The PDK used here is IHP SG13G2 with a modified .lib file: the timing, capacitance and power values were changed, while the .lef, .gds and wire RC files are unchanged. All results below are for the modified .lib, and differ from what the original PDK gives.

==> src/rtl/mips_mc_controller_if.sv <==
// rtl/mips_mc_controller_if.sv - control bus between the multicycle MIPS controller and its datapath
interface mips_mc_controller_if #(
    parameter int INSTR_WITDTH     = 32,
    parameter int ALU_CTRL_WIDTH   = 4,
    parameter int REG_WR_SRC_WIDTH = 2,
    parameter int HI_LO_SEL_WIDTH  = 2
);
    logic [INSTR_WITDTH-1:0]     instr;
    logic                        zero;
    logic                        pcen;
    logic                        iord;
    logic                        irwrite;
    logic                        memwrite;
    logic                        regdst;
    logic                        regwrite;
    logic                        alusrca;
    logic [1:0]                  alusrcb;
    logic [1:0]                  pcsrc;
    logic [ALU_CTRL_WIDTH-1:0]   alucontrl;
    logic [REG_WR_SRC_WIDTH-1:0] select_regwrite;
    logic                        hi_write;
    logic                        lo_write;
    logic [HI_LO_SEL_WIDTH-1:0]  hi_select;
    logic [HI_LO_SEL_WIDTH-1:0]  lo_select;
    logic                        md_busy;
    logic                        illegal;

    modport master (
        input  instr, zero,
        output pcen, iord, irwrite, memwrite, regdst, regwrite, alusrca, alusrcb, pcsrc,
               alucontrl, select_regwrite, hi_write, lo_write, hi_select, lo_select,
               md_busy, illegal
    );

    modport slave (
        output instr, zero,
        input  pcen, iord, irwrite, memwrite, regdst, regwrite, alusrca, alusrcb, pcsrc,
               alucontrl, select_regwrite, hi_write, lo_write, hi_select, lo_select,
               md_busy, illegal
    );
endinterface

==> src/rtl/mips_mc_controller.sv <==
// rtl/mips_mc_controller.sv - multicycle MIPS control FSM with registered Moore outputs
// MIPS_MC_HILO_EN adds mult/div sequencing and HI/LO moves; undefined, those functs are illegal.
module mips_mc_controller #(
    parameter int INSTR_WITDTH     = 32,
    parameter int ALU_CTRL_WIDTH   = 4,
    parameter int REG_WR_SRC_WIDTH = 2,
    parameter int HI_LO_SEL_WIDTH  = 2,
    parameter int MD_LATENCY       = 32
) (
    input  logic clk,
    input  logic rst_n,
    mips_mc_controller_if.master bus
);
    localparam logic [5:0] OP_RTYPE = 6'h00, OP_J = 6'h02, OP_BEQ = 6'h04;
    localparam logic [5:0] OP_ADDI = 6'h08, OP_LW = 6'h23, OP_SW = 6'h2B;
    localparam logic [5:0] F_JR = 6'h08;
`ifdef MIPS_MC_HILO_EN
    localparam logic [5:0] F_MFHI = 6'h10, F_MTHI = 6'h11, F_MFLO = 6'h12, F_MTLO = 6'h13;
    localparam logic [5:0] F_MULT = 6'h18, F_DIV = 6'h1A;
    localparam int SRW_W = REG_WR_SRC_WIDTH;
    localparam int CNT_W = $clog2(MD_LATENCY + 1);
`else
    localparam int SRW_W = 1;
    localparam int unused_md_latency = MD_LATENCY;
`endif

    typedef enum logic [4:0] {
        S_RST, S_FETCH, S_DECODE, S_MEMADR, S_MEMRD, S_MEMWB, S_MEMWR, S_EXEC, S_ALUWB,
        S_ADDIEX, S_ADDIWB, S_BRANCH, S_JUMP, S_JR, S_ILLEGAL
`ifdef MIPS_MC_HILO_EN
        , S_HLRD, S_HLWR, S_MDWAIT
`endif
    } state_t;

    typedef struct packed {
        logic                      pcen;
        logic                      iord;
        logic                      irwrite;
        logic                      memwrite;
        logic                      regdst;
        logic                      regwrite;
        logic                      alusrca;
        logic [1:0]                alusrcb;
        logic [1:0]                pcsrc;
        logic [ALU_CTRL_WIDTH-1:0] alucontrl;
        logic [SRW_W-1:0]          select_regwrite;
        logic                      illegal;
`ifdef MIPS_MC_HILO_EN
        logic                       hi_write;
        logic                       lo_write;
        logic [HI_LO_SEL_WIDTH-1:0] hi_select;
        logic [HI_LO_SEL_WIDTH-1:0] lo_select;
        logic                       md_busy;
`endif
    } ctrl_t;

    state_t state_q, state_d;
    ctrl_t  ctrl_q, ctrl_d;
`ifdef MIPS_MC_HILO_EN
    logic [CNT_W-1:0] cnt_q, cnt_d;
`endif

    logic [5:0]                opcode;
    logic [5:0]                funct;
    logic                      alu_ok;
    logic [ALU_CTRL_WIDTH-1:0] alu_code;
    logic                      unused_instr;

    assign opcode       = bus.instr[INSTR_WITDTH-1 -: 6];
    assign funct        = bus.instr[5:0];
    assign unused_instr = ^bus.instr[INSTR_WITDTH-7:6];

    always_comb begin
        alu_ok   = 1'b1;
        alu_code = '0;
        case (funct)
            6'h20:   alu_code = ALU_CTRL_WIDTH'(4'b0010);
            6'h22:   alu_code = ALU_CTRL_WIDTH'(4'b0110);
            6'h24:   alu_code = ALU_CTRL_WIDTH'(4'b0000);
            6'h25:   alu_code = ALU_CTRL_WIDTH'(4'b0001);
            6'h26:   alu_code = ALU_CTRL_WIDTH'(4'b0011);
            6'h27:   alu_code = ALU_CTRL_WIDTH'(4'b0100);
            6'h2A:   alu_code = ALU_CTRL_WIDTH'(4'b0111);
            6'h00:   alu_code = ALU_CTRL_WIDTH'(4'b1000);
            6'h02:   alu_code = ALU_CTRL_WIDTH'(4'b1001);
            6'h03:   alu_code = ALU_CTRL_WIDTH'(4'b1010);
            6'h04:   alu_code = ALU_CTRL_WIDTH'(4'b1011);
            6'h06:   alu_code = ALU_CTRL_WIDTH'(4'b1100);
            6'h07:   alu_code = ALU_CTRL_WIDTH'(4'b1101);
            default: alu_ok   = 1'b0;
        endcase
    end

    always_comb begin
        state_d = S_FETCH;
`ifdef MIPS_MC_HILO_EN
        cnt_d = cnt_q;
`endif
        case (state_q)
            S_FETCH:  state_d = S_DECODE;
            S_MEMADR: state_d = (opcode == OP_LW) ? S_MEMRD : S_MEMWR;
            S_MEMRD:  state_d = S_MEMWB;
            S_EXEC:   state_d = S_ALUWB;
            S_ADDIEX: state_d = S_ADDIWB;
            S_DECODE: begin
                case (opcode)
                    OP_LW, OP_SW: state_d = S_MEMADR;
                    OP_ADDI:      state_d = S_ADDIEX;
                    OP_BEQ:       state_d = S_BRANCH;
                    OP_J:         state_d = S_JUMP;
                    OP_RTYPE: begin
                        if (funct == F_JR)
                            state_d = S_JR;
                        else if (alu_ok)
                            state_d = S_EXEC;
`ifdef MIPS_MC_HILO_EN
                        else if (funct == F_MFHI || funct == F_MFLO)
                            state_d = S_HLRD;
                        else if (funct == F_MTHI || funct == F_MTLO)
                            state_d = S_HLWR;
                        else if (funct == F_MULT || funct == F_DIV) begin
                            state_d = S_MDWAIT;
                            cnt_d   = CNT_W'(MD_LATENCY - 1);
                        end
`endif
                        else
                            state_d = S_ILLEGAL;
                    end
                    default: state_d = S_ILLEGAL;
                endcase
            end
`ifdef MIPS_MC_HILO_EN
            // Count saturates at zero; that cycle performs the HI/LO write and exits.
            S_MDWAIT: begin
                if (cnt_q != '0) begin
                    state_d = S_MDWAIT;
                    cnt_d   = cnt_q - 1'b1;
                end
            end
`endif
            default: state_d = S_FETCH;
        endcase
    end

    // Outputs are decoded for the upcoming state so they leave a register.
    always_comb begin
        ctrl_d = '0;
        case (state_d)
            S_FETCH: begin
                ctrl_d.irwrite   = 1'b1;
                ctrl_d.pcen      = 1'b1;
                ctrl_d.alusrcb   = 2'b01;
                ctrl_d.alucontrl = ALU_CTRL_WIDTH'(4'b0010);
            end
            S_DECODE: begin
                ctrl_d.alusrcb   = 2'b11;
                ctrl_d.alucontrl = ALU_CTRL_WIDTH'(4'b0010);
            end
            S_MEMADR, S_ADDIEX: begin
                ctrl_d.alusrca   = 1'b1;
                ctrl_d.alusrcb   = 2'b10;
                ctrl_d.alucontrl = ALU_CTRL_WIDTH'(4'b0010);
            end
            S_MEMRD: ctrl_d.iord = 1'b1;
            S_MEMWB: begin
                ctrl_d.regwrite        = 1'b1;
                ctrl_d.select_regwrite = SRW_W'(1);
            end
            S_MEMWR: begin
                ctrl_d.iord     = 1'b1;
                ctrl_d.memwrite = 1'b1;
            end
            S_EXEC: begin
                ctrl_d.alusrca   = 1'b1;
                ctrl_d.alucontrl = alu_code;
            end
            S_ALUWB: begin
                ctrl_d.regdst   = 1'b1;
                ctrl_d.regwrite = 1'b1;
            end
            S_ADDIWB: ctrl_d.regwrite = 1'b1;
            S_BRANCH: begin
                ctrl_d.alusrca   = 1'b1;
                ctrl_d.alucontrl = ALU_CTRL_WIDTH'(4'b0110);
                ctrl_d.pcsrc     = 2'b01;
            end
            S_JUMP: begin
                ctrl_d.pcsrc = 2'b10;
                ctrl_d.pcen  = 1'b1;
            end
            S_JR: begin
                ctrl_d.pcsrc = 2'b11;
                ctrl_d.pcen  = 1'b1;
            end
            S_ILLEGAL: ctrl_d.illegal = 1'b1;
`ifdef MIPS_MC_HILO_EN
            S_HLRD: begin
                ctrl_d.regdst          = 1'b1;
                ctrl_d.regwrite        = 1'b1;
                ctrl_d.select_regwrite = (funct == F_MFHI) ? SRW_W'(2) : SRW_W'(3);
            end
            S_HLWR: begin
                if (funct == F_MTHI) begin
                    ctrl_d.hi_write  = 1'b1;
                    ctrl_d.hi_select = HI_LO_SEL_WIDTH'(2'b01);
                end else begin
                    ctrl_d.lo_write  = 1'b1;
                    ctrl_d.lo_select = HI_LO_SEL_WIDTH'(2'b01);
                end
            end
            S_MDWAIT: begin
                ctrl_d.md_busy = 1'b1;
                if (cnt_d == '0) begin
                    ctrl_d.hi_write  = 1'b1;
                    ctrl_d.lo_write  = 1'b1;
                    ctrl_d.hi_select = (funct == F_DIV) ? HI_LO_SEL_WIDTH'(2'b10) : HI_LO_SEL_WIDTH'(2'b11);
                    ctrl_d.lo_select = (funct == F_DIV) ? HI_LO_SEL_WIDTH'(2'b10) : HI_LO_SEL_WIDTH'(2'b11);
                end
            end
`endif
            default: ctrl_d = '0;
        endcase
    end

    always_ff @(posedge clk) begin
        if (!rst_n) begin
            state_q <= S_RST;
            ctrl_q  <= '0;
`ifdef MIPS_MC_HILO_EN
            cnt_q   <= '0;
`endif
        end else begin
            state_q <= state_d;
            ctrl_q  <= ctrl_d;
`ifdef MIPS_MC_HILO_EN
            cnt_q   <= cnt_d;
`endif
        end
    end

    assign bus.pcen            = ctrl_q.pcen | ((state_q == S_BRANCH) & bus.zero);
    assign bus.iord            = ctrl_q.iord;
    assign bus.irwrite         = ctrl_q.irwrite;
    assign bus.memwrite        = ctrl_q.memwrite;
    assign bus.regdst          = ctrl_q.regdst;
    assign bus.regwrite        = ctrl_q.regwrite;
    assign bus.alusrca         = ctrl_q.alusrca;
    assign bus.alusrcb         = ctrl_q.alusrcb;
    assign bus.pcsrc           = ctrl_q.pcsrc;
    assign bus.alucontrl       = ctrl_q.alucontrl;
    assign bus.select_regwrite = REG_WR_SRC_WIDTH'(ctrl_q.select_regwrite);
    assign bus.illegal         = ctrl_q.illegal;
`ifdef MIPS_MC_HILO_EN
    assign bus.hi_write  = ctrl_q.hi_write;
    assign bus.lo_write  = ctrl_q.lo_write;
    assign bus.hi_select = ctrl_q.hi_select;
    assign bus.lo_select = ctrl_q.lo_select;
    assign bus.md_busy   = ctrl_q.md_busy;
`else
    assign bus.hi_write  = 1'b0;
    assign bus.lo_write  = 1'b0;
    assign bus.hi_select = HI_LO_SEL_WIDTH'(0);
    assign bus.lo_select = HI_LO_SEL_WIDTH'(0);
    assign bus.md_busy   = 1'b0;
`endif
endmodule

==> src/flat_wrapper.sv <==
// flat-port wrapper written by rule: the top's interface ports become plain ports
module mips_mc_controller_flat 
#(
    parameter int INSTR_WITDTH     = 32,
    parameter int ALU_CTRL_WIDTH   = 4,
    parameter int REG_WR_SRC_WIDTH = 2,
    parameter int HI_LO_SEL_WIDTH  = 2,
    parameter int MD_LATENCY       = 32
)
  (clk, rst_n, bus_instr, bus_zero, bus_pcen, bus_iord, bus_irwrite, bus_memwrite, bus_regdst, bus_regwrite, bus_alusrca, bus_alusrcb, bus_pcsrc, bus_alucontrl, bus_select_regwrite, bus_hi_write, bus_lo_write, bus_hi_select, bus_lo_select, bus_md_busy, bus_illegal);
  mips_mc_controller_if #(.INSTR_WITDTH(INSTR_WITDTH), .ALU_CTRL_WIDTH(ALU_CTRL_WIDTH), .REG_WR_SRC_WIDTH(REG_WR_SRC_WIDTH), .HI_LO_SEL_WIDTH(HI_LO_SEL_WIDTH)) bus_i ();
  input  logic clk;
  input  logic rst_n;
  input wire logic [$bits(bus_i.instr)-1:0] bus_instr;
  input wire logic [$bits(bus_i.zero)-1:0] bus_zero;
  output wire logic [$bits(bus_i.pcen)-1:0] bus_pcen;
  output wire logic [$bits(bus_i.iord)-1:0] bus_iord;
  output wire logic [$bits(bus_i.irwrite)-1:0] bus_irwrite;
  output wire logic [$bits(bus_i.memwrite)-1:0] bus_memwrite;
  output wire logic [$bits(bus_i.regdst)-1:0] bus_regdst;
  output wire logic [$bits(bus_i.regwrite)-1:0] bus_regwrite;
  output wire logic [$bits(bus_i.alusrca)-1:0] bus_alusrca;
  output wire logic [$bits(bus_i.alusrcb)-1:0] bus_alusrcb;
  output wire logic [$bits(bus_i.pcsrc)-1:0] bus_pcsrc;
  output wire logic [$bits(bus_i.alucontrl)-1:0] bus_alucontrl;
  output wire logic [$bits(bus_i.select_regwrite)-1:0] bus_select_regwrite;
  output wire logic [$bits(bus_i.hi_write)-1:0] bus_hi_write;
  output wire logic [$bits(bus_i.lo_write)-1:0] bus_lo_write;
  output wire logic [$bits(bus_i.hi_select)-1:0] bus_hi_select;
  output wire logic [$bits(bus_i.lo_select)-1:0] bus_lo_select;
  output wire logic [$bits(bus_i.md_busy)-1:0] bus_md_busy;
  output wire logic [$bits(bus_i.illegal)-1:0] bus_illegal;
  assign bus_i.instr = bus_instr;
  assign bus_i.zero = bus_zero;
  assign bus_pcen = bus_i.pcen;
  assign bus_iord = bus_i.iord;
  assign bus_irwrite = bus_i.irwrite;
  assign bus_memwrite = bus_i.memwrite;
  assign bus_regdst = bus_i.regdst;
  assign bus_regwrite = bus_i.regwrite;
  assign bus_alusrca = bus_i.alusrca;
  assign bus_alusrcb = bus_i.alusrcb;
  assign bus_pcsrc = bus_i.pcsrc;
  assign bus_alucontrl = bus_i.alucontrl;
  assign bus_select_regwrite = bus_i.select_regwrite;
  assign bus_hi_write = bus_i.hi_write;
  assign bus_lo_write = bus_i.lo_write;
  assign bus_hi_select = bus_i.hi_select;
  assign bus_lo_select = bus_i.lo_select;
  assign bus_md_busy = bus_i.md_busy;
  assign bus_illegal = bus_i.illegal;
  mips_mc_controller #(.INSTR_WITDTH(INSTR_WITDTH), .ALU_CTRL_WIDTH(ALU_CTRL_WIDTH), .REG_WR_SRC_WIDTH(REG_WR_SRC_WIDTH), .HI_LO_SEL_WIDTH(HI_LO_SEL_WIDTH), .MD_LATENCY(MD_LATENCY)) u_core (.clk(clk), .rst_n(rst_n), .bus(bus_i));
endmodule
==> config.mk <==
export PLATFORM = ihp-sg13g2
export DESIGN_NAME = mips_mc_controller_flat
export DESIGN_NICKNAME = d
export VERILOG_FILES = /design/src/rtl/mips_mc_controller_if.sv /design/src/rtl/mips_mc_controller.sv /design/src/flat_wrapper.sv
export SDC_FILE = /design/constraint.sdc
export NUM_CORES = 1
export LEC_CHECK = 0
export ABC_AREA = 1
export ABC_CLOCK_PERIOD_IN_PS = 1110
export BUFFER_PORTS_ARGS = -buffer_cell sg13g2_buf_2
export CAP_MARGIN = 20
export CORE_MARGIN = 17
export CORE_UTILIZATION = 45
export DETAILED_ROUTE_END_ITERATION = 6
export GPL_ROUTABILITY_DRIVEN = 0
export GPL_TIMING_DRIVEN = 0
export LIB_FILES = /design/modified/sg13g2_stdcell_typ_1p20V_25C.lib
export PLACE_DENSITY = 0.84
export SLEW_MARGIN = 10
export SYNTH_ARGS = -nofsm -noshare
export SYNTH_HDL_FRONTEND = slang
export SYNTH_SLANG_ARGS = --single-unit
==> constraint.sdc <==
create_clock -name clk -period 1.11 [get_ports clk]
set_clock_uncertainty 0.1 [all_clocks]
set_input_delay 0.111 -clock clk [delete_from_list [all_inputs] [get_ports clk]]
set_output_delay 0.111 -clock clk [all_outputs]
set_load 0.05 [all_outputs]
==> ihp-sg13g2_excerpts/config.mk <==
# Excerpt of ihp-sg13g2/config.mk
# The design's config.mk overrides what is set with ?=.
export DONT_USE_CELLS += \
sg13g2_lgcp_1 \
sg13g2_sighold \
sg13g2_slgcp_1 \
sg13g2_dfrbp_2
export IO_PLACER_V ?= Metal2
export IO_PLACER_H ?= Metal3
export MIN_ROUTING_LAYER    ?= Metal2
export MAX_ROUTING_LAYER    ?= Metal5
==> ihp-sg13g2_excerpts/tech.lef <==
# Excerpt of ihp-sg13g2/lef/sg13g2_tech.lef
LAYER Metal1
  TYPE ROUTING ;
  DIRECTION HORIZONTAL ;
  PITCH 0.42 ;
  WIDTH 0.16 ;
END Metal1
LAYER Metal2
  TYPE ROUTING ;
  DIRECTION VERTICAL ;
  PITCH 0.48 ;
  WIDTH 0.20 ;
END Metal2
LAYER Metal3
  TYPE ROUTING ;
  DIRECTION HORIZONTAL ;
  PITCH 0.42 ;
  WIDTH 0.20 ;
END Metal3
LAYER Metal4
  TYPE ROUTING ;
  DIRECTION VERTICAL ;
  PITCH 0.48 ;
  WIDTH 0.20 ;
END Metal4
LAYER Metal5
  TYPE ROUTING ;
  DIRECTION HORIZONTAL ;
  PITCH 0.42 ;
  WIDTH 0.20 ;
END Metal5
# Excerpt of ihp-sg13g2/lef/sg13g2_stdcell.lef
SITE CoreSite
  CLASS CORE ;
  SIZE 0.48 BY 3.78 ;
END CoreSite
==> ihp-sg13g2_excerpts/setRC.tcl <==
# Excerpt of ihp-sg13g2/setRC.tcl
# kohm/um and pF/um, for estimates until the routed wires are extracted.
set_layer_rc -layer Metal2 -resistance 2.53519E-03 -capacitance 1.69121E-04
set_layer_rc -layer Metal3 -resistance 1.54329E-03 -capacitance 1.82832E-04
set_layer_rc -layer Metal4 -resistance 6.31424E-04 -capacitance 1.66454E-04
set_layer_rc -layer Metal5 -resistance 6.84051E-04 -capacitance 8.57431E-05
set_wire_rc -signal -resistance 2.07259E-03 -capacitance 1.73072E-04
set_wire_rc -clock -resistance 2.48603E-03 -capacitance 1.44812E-04
==> ihp-sg13g2_excerpts/modified/cells.lib <==
/* modified .lib: these are not the original PDK's values */
/* An excerpt, not the whole library; the values are the modified ones that the flow read. Cells:
   for some kinds of gate, the type with the most total area after synthesis of run 1. Some cells of
   the worst setup path after synthesis of run 1 are included. Delay tables are given for some arcs
   of that path, cut to the rows and columns near its slews and loads. The other tables are samples,
   cut to their first index points. Everything else is left out. */
/* /design/modified/sg13g2_stdcell_typ_1p20V_25C.lib (modified) */
library (sg13g2_stdcell_typ_1p20V_25C) {
  delay_model : table_lookup;
  capacitive_load_unit (1,pf);
  leakage_power_unit : "1pW";
  time_unit : "1ns";
  voltage_unit : "1V";
  nom_voltage : 1.2;
  power_lut_template (POWER_7x7ds1) {
    variable_1 : input_transition_time;
    variable_2 : total_output_net_capacitance;
  }
  lu_table_template (TIMING_DELAY_7x7ds1) {
    variable_1 : input_net_transition;
    variable_2 : total_output_net_capacitance;
  }
  power_lut_template (passive_POWER_7x1ds1) {
    variable_1 : input_transition_time;
  }
  cell (sg13g2_a21oi_1) {
    area : 9.072;
    cell_leakage_power : 160.268;
    pin (Y) {
      direction : "output";
      function : "!((A1*A2)+B1)";
      timing () {
        related_pin : "A1";
        timing_sense : negative_unate;
        timing_type : combinational;
        cell_rise (TIMING_DELAY_7x7ds1) {
          index_1 ("0.0186, 0.0966");
          index_2 ("0.001, 0.0234, 0.039");
          values ( \
            "0.0351826, 0.134027, 0.201552", \
            "0.0544859, 0.158371, 0.226214" \
          );
        }
      }
      internal_power () {
        related_pin : "B1";
        rise_power (POWER_7x7ds1) {
          index_1 ("0.0186, 0.0966, 0.174");
          index_2 ("0.001, 0.0234");
          values ( \
            "0.00297645, 0.00357032", \
            "0.00289756, 0.00324001", \
            "0.00310195, 0.00313841" \
          );
        }
      }
    }
    pin (A1) {
      direction : "input";
      capacitance : 0.00280295;
      rise_capacitance : 0.00277691;
      fall_capacitance : 0.00282899;
    }
    pin (A2) {
      direction : "input";
      capacitance : 0.00283603;
      rise_capacitance : 0.00287911;
      fall_capacitance : 0.00279294;
    }
    pin (B1) {
      direction : "input";
      capacitance : 0.00267681;
      rise_capacitance : 0.00274238;
      fall_capacitance : 0.00261124;
    }
  }
  cell (sg13g2_and2_1) {
    area : 9.072;
    cell_leakage_power : 172.013;
    pin (X) {
      direction : "output";
      function : "(A*B)";
      timing () {
        related_pin : "A";
        timing_sense : positive_unate;
        timing_type : combinational;
        cell_rise (TIMING_DELAY_7x7ds1) {
          index_1 ("0.0186, 0.0966, 0.174");
          index_2 ("0.001, 0.0234");
          values ( \
            "0.0609937, 0.124275", \
            "0.0906082, 0.154785", \
            "0.110042, 0.174979" \
          );
        }
      }
    }
    pin (A) {
      direction : "input";
      capacitance : 0.00249171;
      rise_capacitance : 0.00249348;
      fall_capacitance : 0.00248993;
    }
    pin (B) {
      direction : "input";
      capacitance : 0.0024854;
      rise_capacitance : 0.00253771;
      fall_capacitance : 0.00243309;
    }
  }
  cell (sg13g2_buf_1) {
    area : 7.2576;
    cell_leakage_power : 108.111;
    pin (X) {
      direction : "output";
      function : "A";
      timing () {
        related_pin : "A";
        timing_sense : positive_unate;
        timing_type : combinational;
        cell_rise (TIMING_DELAY_7x7ds1) {
          index_1 ("0.0186, 0.0966");
          index_2 ("0.001, 0.0234, 0.039");
          values ( \
            "0.056659, 0.131459, 0.181136", \
            "0.0945907, 0.17012, 0.219877" \
          );
        }
      }
    }
    pin (A) {
      direction : "input";
      capacitance : 0.00242183;
      rise_capacitance : 0.00245322;
      fall_capacitance : 0.00239043;
    }
  }
  cell (sg13g2_dfrbpq_1) {
    area : 48.9888;
    cell_leakage_power : 663.671;
    pin (Q) {
      direction : "output";
      function : "IQ";
      timing () {
        related_pin : "CLK";
        timing_sense : non_unate;
        timing_type : rising_edge;
        cell_fall (TIMING_DELAY_7x7ds1) {
          index_1 ("0.0186, 0.0966");
          index_2 ("0.001, 0.0234");
          values ( \
            "0.121885, 0.165203", \
            "0.151596, 0.195014" \
          );
        }
      }
    }
    pin (CLK) {
      direction : "input";
      capacitance : 0.00326822;
      rise_capacitance : 0.00350383;
      fall_capacitance : 0.00299334;
      internal_power () {
        rise_power (passive_POWER_7x1ds1) {
          index_1 ("0.0186, 0.0966, 0.174");
          values ( \
            "0.0154655, 0.0149247, 0.0149617" \
          );
        }
      }
    }
    pin (D) {
      direction : "input";
      capacitance : 0.00167515;
      rise_capacitance : 0.00166325;
      fall_capacitance : 0.00168707;
    }
    pin (RESET_B) {
      direction : "input";
      capacitance : 0.00600226;
      rise_capacitance : 0.00601398;
      fall_capacitance : 0.00599249;
    }
    ff (IQ,IQN) {
      clear : "RESET_B'";
      clocked_on : "CLK";
      next_state : "D";
    }
  }
  cell (sg13g2_inv_1) {
    area : 5.4432;
    cell_leakage_power : 62.3732;
    pin (Y) {
      direction : "output";
      function : "!(A)";
    }
    pin (A) {
      direction : "input";
      capacitance : 0.0029248;
      rise_capacitance : 0.00297758;
      fall_capacitance : 0.00287202;
    }
  }
  cell (sg13g2_inv_2) {
    area : 7.2576;
    pin (Y) {
      direction : "output";
      function : "!(A)";
      timing () {
        related_pin : "A";
        timing_sense : negative_unate;
        timing_type : combinational;
        cell_fall (TIMING_DELAY_7x7ds1) {
          index_1 ("0.0186, 0.0966");
          index_2 ("0.001, 0.0468, 0.078");
          values ( \
            "0.0205903, 0.0852836, 0.126326", \
            "0.0407195, 0.139526, 0.184498" \
          );
        }
      }
    }
    pin (A) {
      direction : "input";
      capacitance : 0.00578838;
      rise_capacitance : 0.00589193;
      fall_capacitance : 0.00568482;
    }
  }
  cell (sg13g2_inv_4) {
    area : 10.8864;
    pin (Y) {
      direction : "output";
      function : "!(A)";
      timing () {
        related_pin : "A";
        timing_sense : negative_unate;
        timing_type : combinational;
        cell_fall (TIMING_DELAY_7x7ds1) {
          index_1 ("0.0186, 0.0966, 0.174");
          index_2 ("0.001, 0.0936");
          values ( \
            "0.0193549, 0.085816", \
            "0.0380566, 0.140036", \
            "0.0475213, 0.180436" \
          );
        }
      }
    }
    pin (A) {
      direction : "input";
      capacitance : 0.0114455;
      rise_capacitance : 0.0116507;
      fall_capacitance : 0.0112402;
    }
  }
  cell (sg13g2_nand2_1) {
    area : 7.2576;
    cell_leakage_power : 73.9335;
    pin (Y) {
      direction : "output";
      function : "!(A*B)";
      timing () {
        related_pin : "B";
        timing_sense : negative_unate;
        timing_type : combinational;
        cell_fall (TIMING_DELAY_7x7ds1) {
          index_1 ("0.174, 0.3294");
          index_2 ("0.001, 0.0234");
          values ( \
            "0.0636152, 0.168869", \
            "0.0794065, 0.212924" \
          );
        }
      }
      internal_power () {
        related_pin : "B";
        rise_power (POWER_7x7ds1) {
          index_1 ("0.0186, 0.0966, 0.174");
          index_2 ("0.001, 0.0234");
          values ( \
            "0.00278132, 0.00299168", \
            "0.0025638, 0.00279759", \
            "0.00272968, 0.00270966" \
          );
        }
      }
    }
    pin (A) {
      direction : "input";
      capacitance : 0.00352083;
      rise_capacitance : 0.00357172;
      fall_capacitance : 0.00346995;
    }
    pin (B) {
      direction : "input";
      capacitance : 0.00363331;
      rise_capacitance : 0.00377716;
      fall_capacitance : 0.00348944;
    }
  }
  cell (sg13g2_nor2_1) {
    area : 7.2576;
    cell_leakage_power : 82.0943;
    pin (Y) {
      direction : "output";
      function : "!(A+B)";
    }
    pin (A) {
      direction : "input";
      capacitance : 0.00307109;
      rise_capacitance : 0.0030423;
      fall_capacitance : 0.00309987;
    }
    pin (B) {
      direction : "input";
      capacitance : 0.00294825;
      rise_capacitance : 0.0030227;
      fall_capacitance : 0.00287379;
    }
  }
  cell (sg13g2_nor3_2) {
    area : 16.3296;
    pin (Y) {
      direction : "output";
      function : "!(A+B+C)";
      timing () {
        related_pin : "C";
        timing_sense : negative_unate;
        timing_type : combinational;
        cell_rise (TIMING_DELAY_7x7ds1) {
          index_1 ("0.0186, 0.0966");
          index_2 ("0.001, 0.0468, 0.078");
          values ( \
            "0.0481498, 0.263667, 0.406389", \
            "0.0723085, 0.294153, 0.437621" \
          );
        }
      }
    }
    pin (A) {
      direction : "input";
      capacitance : 0.00581729;
      rise_capacitance : 0.00575085;
      fall_capacitance : 0.00588372;
    }
    pin (B) {
      direction : "input";
      capacitance : 0.00580932;
      rise_capacitance : 0.00580765;
      fall_capacitance : 0.00581097;
    }
    pin (C) {
      direction : "input";
      capacitance : 0.00562757;
      rise_capacitance : 0.00580058;
      fall_capacitance : 0.00545455;
    }
  }
  cell (sg13g2_o21ai_1) {
    area : 9.072;
    cell_leakage_power : 173.497;
    pin (Y) {
      direction : "output";
      function : "!((A1+A2)*B1)";
      timing () {
        related_pin : "A1";
        timing_sense : negative_unate;
        timing_type : combinational;
        cell_rise (TIMING_DELAY_7x7ds1) {
          index_1 ("0.0186, 0.0966");
          index_2 ("0.001, 0.0234");
          values ( \
            "0.090236, 0.301896", \
            "0.12872, 0.345643" \
          );
        }
      }
    }
    pin (A1) {
      direction : "input";
      capacitance : 0.00273096;
      rise_capacitance : 0.00280599;
      fall_capacitance : 0.00265593;
    }
    pin (A2) {
      direction : "input";
      capacitance : 0.00270589;
      rise_capacitance : 0.00285731;
      fall_capacitance : 0.00255446;
    }
    pin (B1) {
      direction : "input";
      capacitance : 0.0025998;
      rise_capacitance : 0.00267269;
      fall_capacitance : 0.00252691;
    }
  }
  cell (sg13g2_tiehi) {
    area : 7.2576;
    cell_leakage_power : 69.6793;
    pin (L_HI) {
      direction : "output";
      function : "1";
    }
  }
}
Results with the modified .lib:
# Use of the excerpt's cells after synthesis of run 1
[synth_cell_usage]
columns = ["cell_type", "n", "total_area_um2"]
rows = [
  ["dfrbpq_1", 21, 1028.8],
  ["nand2_1", 31, 225.0],
  ["a21oi_1", 15, 136.1],
  ["buf_1", 18, 130.6],
  ["nor2_1", 17, 123.4],
  ["inv_1", 17, 92.5],
  ["inv_4", 3, 32.7],
  ["and2_1", 3, 27.2],
  ["inv_2", 3, 21.8],
  ["o21ai_1", 2, 18.1],
  ["nor3_2", 1, 16.3],
  ["tiehi", 1, 7.3],
  ["other types (16)", 51, 551.5],
  ["total", 183, 2411.3],
]

# Worst setup path after synthesis of run 1, arc by arc
# OpenSTA, ideal clock, no wires.
[synth_path_start]
path_kind = "flip-flop to flip-flop"
launch_clock_arrival_ns = 0.0000
[synth_arcs]
columns = ["cell_type", "arc", "edges", "input_transition_ns", "fanout", "output_load_pF", "arc_delay_ns"]
rows = [
  ["dfrbpq_1", "CLK -> Q", "rise -> fall", 0.0000, 4, 0.0154, 0.1426],
  ["nor2_2", "A -> Y", "fall -> rise", 0.0440, 3, 0.0124, 0.0857],
  ["inv_2", "A -> Y", "rise -> fall", 0.0739, 2, 0.0083, 0.0491],
  ["nor3_2", "C -> Y", "fall -> rise", 0.0338, 5, 0.0234, 0.1590],
  ["nand2_1", "B -> Y", "rise -> fall", 0.1882, 1, 0.0035, 0.0769],
  ["nand3_1", "A -> Y", "fall -> rise", 0.0453, 4, 0.0223, 0.0865],
  ["inv_4", "A -> Y", "rise -> fall", 0.1133, 4, 0.0207, 0.0632],
  ["nor2_2", "A -> Y", "fall -> rise", 0.0444, 2, 0.0147, 0.0930],
  ["inv_4", "A -> Y", "rise -> fall", 0.0910, 3, 0.0109, 0.0473],
  ["o21ai_1", "A1 -> Y", "fall -> rise", 0.0317, 1, 0.0017, 0.1030],
]
[synth_capture]
arrival_time_ns = 0.9064
required_ns = 0.9035
setup_slack_ns = -0.0029

Results with the modified .lib:
==> results of run 1 <==
[placed cells by master, fill, tap and decap left out, types with 7 or more instances in the layout]
cell type / instances
buf_1: 34
nand2_1: 28
dfrbpq_1: 17
buf_2: 33
tielo: 8
nor2_1: 15
a21oi_1: 12
a21oi_2: 7
inv_1: 18
tiehi: 21
nand3_1: 9
nor2_2: 8
[metal layers]
metal / track usage, % / vias up / wire (um)
Metal3: 8.01 / 40 / 1750
Metal2: 14.5 / 509 / 2550
Metal1: - / 732 / -
Metal4: 0.383 / 0 / 187
Metal5: 0 / - / 0
[Yosys cell counts, types with 4 or more instances]
| master | n | share of area (%) |
|---|---|---|
| nand2_1 | 31 | 9.3 |
| dfrbpq_1 | 21 | 43 |
| buf_1 | 18 | 5.4 |
| inv_1 | 17 | 3.8 |
| nor2_1 | 17 | 5.1 |
| a21oi_1 | 15 | 5.6 |
| nand3_1 | 9 | 3.4 |
| nand2b_1 | 6 | 2.3 |
| nor2_2 | 6 | 2.7 |
| nor3_1 | 6 | 2.3 |
| a21oi_2 | 4 | 2.4 |
| nor2b_2 | 4 | 2.1 |
[critical path, delay by kind of cell, from the launching register on]
family                 cells  cell delay [ns]
AOI/OAI and AO/OA          3             0.27
buffers and inverters      3             0.20
DFF                        1             0.16
and+or+nand+nor            4             0.40
[worst paths after layout]
path                                                end  depth (start not counted)               from  slack, ns
worst min register to register        u_core.bus.regdst                          2  u_core.state_q[3]       0.20
worst max register to register  u_core.bus.alucontrl[3]                         10  u_core.state_q[3]      -0.13
worst max-delay path            u_core.bus.alucontrl[3]                         10  u_core.state_q[3]      -0.13
worst min-delay path                u_core.bus.pcsrc[0]                          3              rst_n       0.01
[what timing repair did]
| item | CTS | global route |
|---|---|---|
| resized for setup | 5 | 16 |
| pin swaps | 8 | 13 |
| hold endpoints to repair | 3 | 0 |
| setup buffers | 8 | 10 |
| hold buffers | 1 | 0 |
| setup endpoints to repair | 10 | 12 |
[through the flow]
stage / power [mW] / TNS, ns
after floorplan: 2.74 / 0
after global placement: 2.98 / -1.11
after detailed placement: 3.00 / -1.39
after CTS: 3.51 / -0.523
after global routing: 3.90 / -1.81
final: 3.70 / -0.779
[where the power goes]
part	switching, mW	internal (mW)	total [mW]
Combinational	0.887	0.579	1.47
Clock	0.185	0.224	0.409
Sequential	0.0586	1.77	1.83
Total	1.13	2.57	3.70
[area by class of cell]
type,count,area [sq um],share of cell area [%]
sequential,21,1040,32.2
tie,29,210,6.54
clock buffer,5,72.6,2.25
clock inverter,3,16.3,0.507
multi-input combinational,119,1160,35.9
buffer,18,131,4.06
inverter,23,151,4.68
timing repair buffer,51,446,13.9
[sequential cells by signal, indices dropped and copies added, names as in the netlist]
register / flops
u_core.bus.alucontrl: 4
u_core.bus.alusrca: 1
u_core.bus.alusrcb: 2
u_core.bus.illegal: 1
u_core.bus.iord: 1
u_core.bus.irwrite: 1
u_core.bus.memwrite: 1
u_core.bus.pcsrc: 2
u_core.bus.regdst: 1
u_core.bus.regwrite: 1
u_core.bus.select_regwrite: 1
u_core.ctrl_q: 1
u_core.state_q: 4
[cell families after synthesis]
family | Yosys count
flops | 21
compound gates | 24
other cells | 2
simple gates | 95
buf+inv | 41
==> key figures, run 1 <==
Run status
  • Outcome: finished, violations left
  • Failing checks: negative setup slack

Synthesis
  • Largest family of logic cells by synthesized area: simple AND/OR/NAND/NOR gates
  • Mapped Cells: ~180
  • Simple-gate share of the synthesized area: 35.0%
  • Mean area per synthesized cell: between 10 and 15 sq um
  • XOR/XNOR share of the synthesized area: 0%
  • Warnings from Yosys: 1
  • Post-synthesis compound-gate area fraction: 10.2%
  • Post-synthesis mux area share: 0%
  • Yosys reg bits: 21
  • Mapped cell area: 2410 sq um
  • Yosys cell types: 28
  • Sequential element share of the synthesized area: 42.7%
  • Primary FF master, synth: dfrbpq_1

GRT
  • Total track usage: 5.51%
  • First-pass GRT wire length: roughly 7000 um
  • Largest net degree at the start of global routing: 9
  • Grt ovf: 0
  • Vias in the first global route: 1,295
  • Initial antenna violation count: 0

Clocking
  • Clock root buffer: buf_4
  • H-tree depth: 2
  • Clk Latency, worst-skew pair: 0.23 ns
  • TritonCTS clock tree: built
  • TritonCTS Sinks: 21
  • Clk slew on worst S/H paths: 0.05 ns
  • Num CTS Buffers: 5
  • Maximum clock insertion buffer count: 2

STA
  • Max Freq: 806 MHz
  • Crit path time final: ~1.2 ns
  • Final setup fails: 10
  • RSZ-0062 raised after global routing: yes
  • Max-fanout violation count: 0
  • Max_slew headroom: 91.6%
  • Setup ws final: -0.131 ns
  • Slew @ Worst Pin: roughly 0.21 ns
  • Period utilisation layout: 112%
  • Hold_ws: 0.0104 ns
  • Final Max Tran Viols: 0
  • Hold Violations, Final: 0

Place
  • Place WS: -0.196 ns
  • Post-detail-place hpwl: between 3000 and 4000 um
  • Placed Area: roughly 2900 sq um
  • Placed insts: 242
  • PortBufs: 31

Worst setup path
  • Worst setup EP type: register
  • Worst-path cell chain: nor2_2 -> inv_2 -> buf_1 -> nor2_2 -> a22oi_1 -> inv_1 -> a21oi_1 -> a21oi_2 -> nand3_1 -> nor3_2
  • Max incr delay on CP: 0.16 ns
  • Data arrival, critical path: 1.27 ns
  • Slowest-stage cell, CP: dfrbpq_2
  • Crit path top cell by count: nor2_2
  • Startpoint types: register
  • Crit path max fanout: 6
  • CP Class: reg -> reg
  • Data required time of the critical path: 1.13 ns

Detailed routing
  • Routed len/inst: 16.7 um
  • Number of DRC markers in iteration 0: 79
  • # DRC: 0
  • Via density: about 4.8
  • DR vias: 1,281
  • Post-route ant nets: 0
  • Routed WL: between 4000 and 5000 um
  • First-pass DRT Iterations: 4

Cells and area
  • Final instance area: 3220 sq um
  • Number of inserted diodes: 0
  • Layout area overhead: 33.6%
  • # nets final: 303
  • Layout Utilization: about two thirds
  • Filler cell count: 281
  • Finished Layout Cells: ~270
  • Share of cells above drive strength 1: between 20% and 30%

Floorplanning
  • Placeable Area: around 4900 sq um
  • Initial Util: 48.9%
  • Row cnt: 18
  • I/O Pins: 60
  • Die height: 107 um
  • Full die area: 11,500 sq um
  • Die X: around 110 um
  • N_taps: 0

Hold path
  • Min-Delay Path Class: in -> reg

Run
  • Max Cap Viol: 0

Pwr
  • Pwr Density: 1150 nW/um^2
  • Leak Pwr: ~140 nW
  • Peak VDD IR: 8.31 mV
(Power assumes the default switching activity.)
==> inputs of run 2 (changes only) <==
--- a/config.mk
+++ b/config.mk
@@ -16,4 +16,5 @@
 export GPL_TIMING_DRIVEN = 0
 export LIB_FILES = /design/modified/sg13g2_stdcell_typ_1p20V_25C.lib
+export MAX_ROUTING_LAYER = Metal4
 export PLACE_DENSITY = 0.84
 export SLEW_MARGIN = 10
==> constraint.sdc (replaced) <==
create_clock -name clk -period 1.11 [get_ports clk]
set_clock_uncertainty 0.1 [all_clocks]
set_input_delay 0.1665 -clock clk [delete_from_list [all_inputs] [get_ports clk]]
set_output_delay 0.1665 -clock clk [all_outputs]
set_load 0.05 [all_outputs]
Results with the modified .lib:
==> key figures, run 2 (same netlist as run 1, synthesis figures left out) <==
Pwr
  • Leak Pwr: between 100 and 150 nW
  • Sw Pwr: roughly 1.2 mW
  • Clock power share: 10.8%
  • Logic pwr share: 40.3%
  • Pwr Density: 1180 nW/um^2
  • Switching part of the total: 31.1%
  • Internal: approximately 2.6 mW
  • Flop pwr share: about 50%
  • Peak VDD IR: 15.1 mV

Cells and area
  • Multi-input logic area: roughly 1100 sq um
  • Register area: 1040 sq um
  • Share of cells above drive strength 1: approximately 29%
  • Finished Layout Cells: 268
  • Most frequent cells in the layout: buf_1, buf_2, nand2_1
  • Layout area overhead: 32.5%
  • # nets final: 302
  • Filler cell count: 284
  • Number of inserted diodes: 0
  • Commonest non-fill, non-tap cell in the layout: buf_1

GRT
  • Initial antenna violation count: 0
  • Largest net degree at the start of global routing: 9
  • Vias in the first global route: 1,362
  • Total track usage: 8.49%
  • GR Layer Usage Metal3: 8.24%
  • Grt ovf: 0
  • Grt Metal2 use: 16.8%
  • Metal4 usage: 0.468%
  • Grt peak-use layer: Metal2
  • First-pass GRT wire length: 7710 um

STA
  • Crit path time final: 1.19 ns
  • Hold Violations, Final: 0
  • Max Freq: 839 MHz
  • RSZ-0062 raised after global routing: yes
  • Period utilisation layout: 107%
  • Final Max Tran Viols: 0
  • Max_slew headroom: about nine tenths
  • Slew @ Worst Pin: 0.226 ns
  • Final setup fails: 10
  • Hold_ws: 0.0318 ns
  • Max-fanout violation count: 0
  • Setup ws final: -0.0820 ns

Floorplanning
  • N_taps: 0
  • Row cnt: 18
  • Placeable Area: 4930 sq um
  • Die X: 107 um
  • Initial Util: approximately half
  • Die height: 107 um
  • Full die area: roughly 11,000 sq um
  • I/O Pins: 60

Worst setup path
  • Slowest-stage cell, CP: dfrbpq_2
  • Critical Path Source: u_core.state_q[2]
  • Crit path max fanout: 6
  • Levels on crit path: 8
  • Cell depth of the worst flop-to-flop path: 8
  • Critical path endpoint: u_core.bus.alucontrl[3]
  • CP top delay family: simple AND/OR/NAND/NOR gates
  • Max incr delay on CP: between 0.15 and 0.2 ns
  • R2R Path End: u_core.bus.alucontrl[3]
  • R2R Setup Slk: -0.08 ns
  • Worst setup EP type: register
  • Data required time of the critical path: 1.13 ns
  • CP Class: reg -> reg
  • Worst-path cell chain: nor2_2 -> inv_2 -> nor3_2 -> buf_2 -> nand2_2 -> a21oi_2 -> nand3_1 -> nor3_1
  • CP bufs+invs: 2
  • Startpoint types: register
  • Data arrival, critical path: 1.21 ns
  • Reg-to-reg startpoint: u_core.state_q[2]

Run status
  • Failing checks: negative setup slack
  • Outcome: finished, violations left

Detailed routing
  • Routed WL: 4770 um
  • Metal2 wire length: 2800 um
  • First-pass DRT Iterations: 4
  • Routed len/inst: around 18 um
  • WL Metal4: 202 um
  • Number of DRC markers in iteration 0: 77
  • Via density: about 4.8
  • Post-route ant nets: 0
  • # DRC: 0
  • Metal3 WL: roughly 1800 um
  • DR vias: 1,299

Clocking
  • TritonCTS Sinks: 21
  • H-tree depth: 2
  • TritonCTS clock tree: built
  • Clk slew on worst S/H paths: 0.05 ns
  • Maximum clock insertion buffer count: 2
  • Clk Latency, worst-skew pair: around 0.22 ns
  • Num CTS Buffers: 5
  • Clock root buffer: buf_4

Place
  • Placed insts: roughly 240
  • PortBufs: 31
  • Post-detail-place hpwl: between 3000 and 4000 um

Run
  • Max Cap Viol: 0

Hold path
  • Min-Delay Path Class: in -> reg
-- run 2: how the worst min path moves through the flow --
stage / startpoint / endpoint / slack (ns) / depth (start not counted)
floorplan: rst_n / u_core.bus.irwrite / 0.15 / 1
global placement: u_core.state_q[3] / u_core.bus.regdst / 0.19 / 2
detailed placement: u_core.state_q[3] / u_core.bus.regdst / 0.20 / 2
CTS: rst_n / u_core.bus.irwrite / 0.02 / 2
global route: rst_n / u_core.bus.regdst / 0.02 / 2
finish: rst_n / u_core.bus.irwrite / 0.03 / 2
-- run 2: what timing repair did --
action / CTS / global route
cloned: 0 / 0
hold buffers: 0 / 0
gates resized for setup: 15 / 5
setup buffers: 17 / 2
endpoints found under the setup margin: 11 / 13
pin swaps: 15 / 6
-- run 2: metal layers --
layer,up-vias,part of all wire (%)
Metal5,-,0
Metal4,0,4.2
Metal3,31,37
Metal2,543,59
Metal1,725,-
-- run 2: power by group through the flow --
stage,combinational (mW),clock [mW],sequential (mW)
2_1_floorplan,0.866,0,1.87
3_3_place_gp,1.15,0,1.83
3_5_place_dp,1.17,0,1.83
4_1_cts,1.44,0.417,1.82
5_1_grt,1.64,0.448,1.84
6_report,1.51,0.406,1.84
-- run 2: area by class of cell --
cell class	count	share of cell area (%)
Clock inverter	3	0.511
Sequential cell	21	32.4
Clock buffer	5	2.27
Buffer	18	4.09
Tie cell	29	6.59
Multi-Input combinational cell	119	35.9
Timing Repair Buffer	50	13.4
Inverter	23	4.83
-- run 2: per-stage QoR --
stage	worst slack (ns)	setup TNS, ns	power, mW	area (sq um)	utilization [%]
5_1_grt	-0.177	-1.56	3.93	3200	64.8
3_3_place_gp	-0.223	-1.62	2.98	2890	58.6
2_1_floorplan	-0.00100	-0.00201	2.74	2610	-
6_report	-0.0820	-0.533	3.76	3200	64.8
3_5_place_dp	-0.253	-1.90	3.01	2900	58.7
4_1_cts	-0.0536	-0.238	3.67	3170	64.3
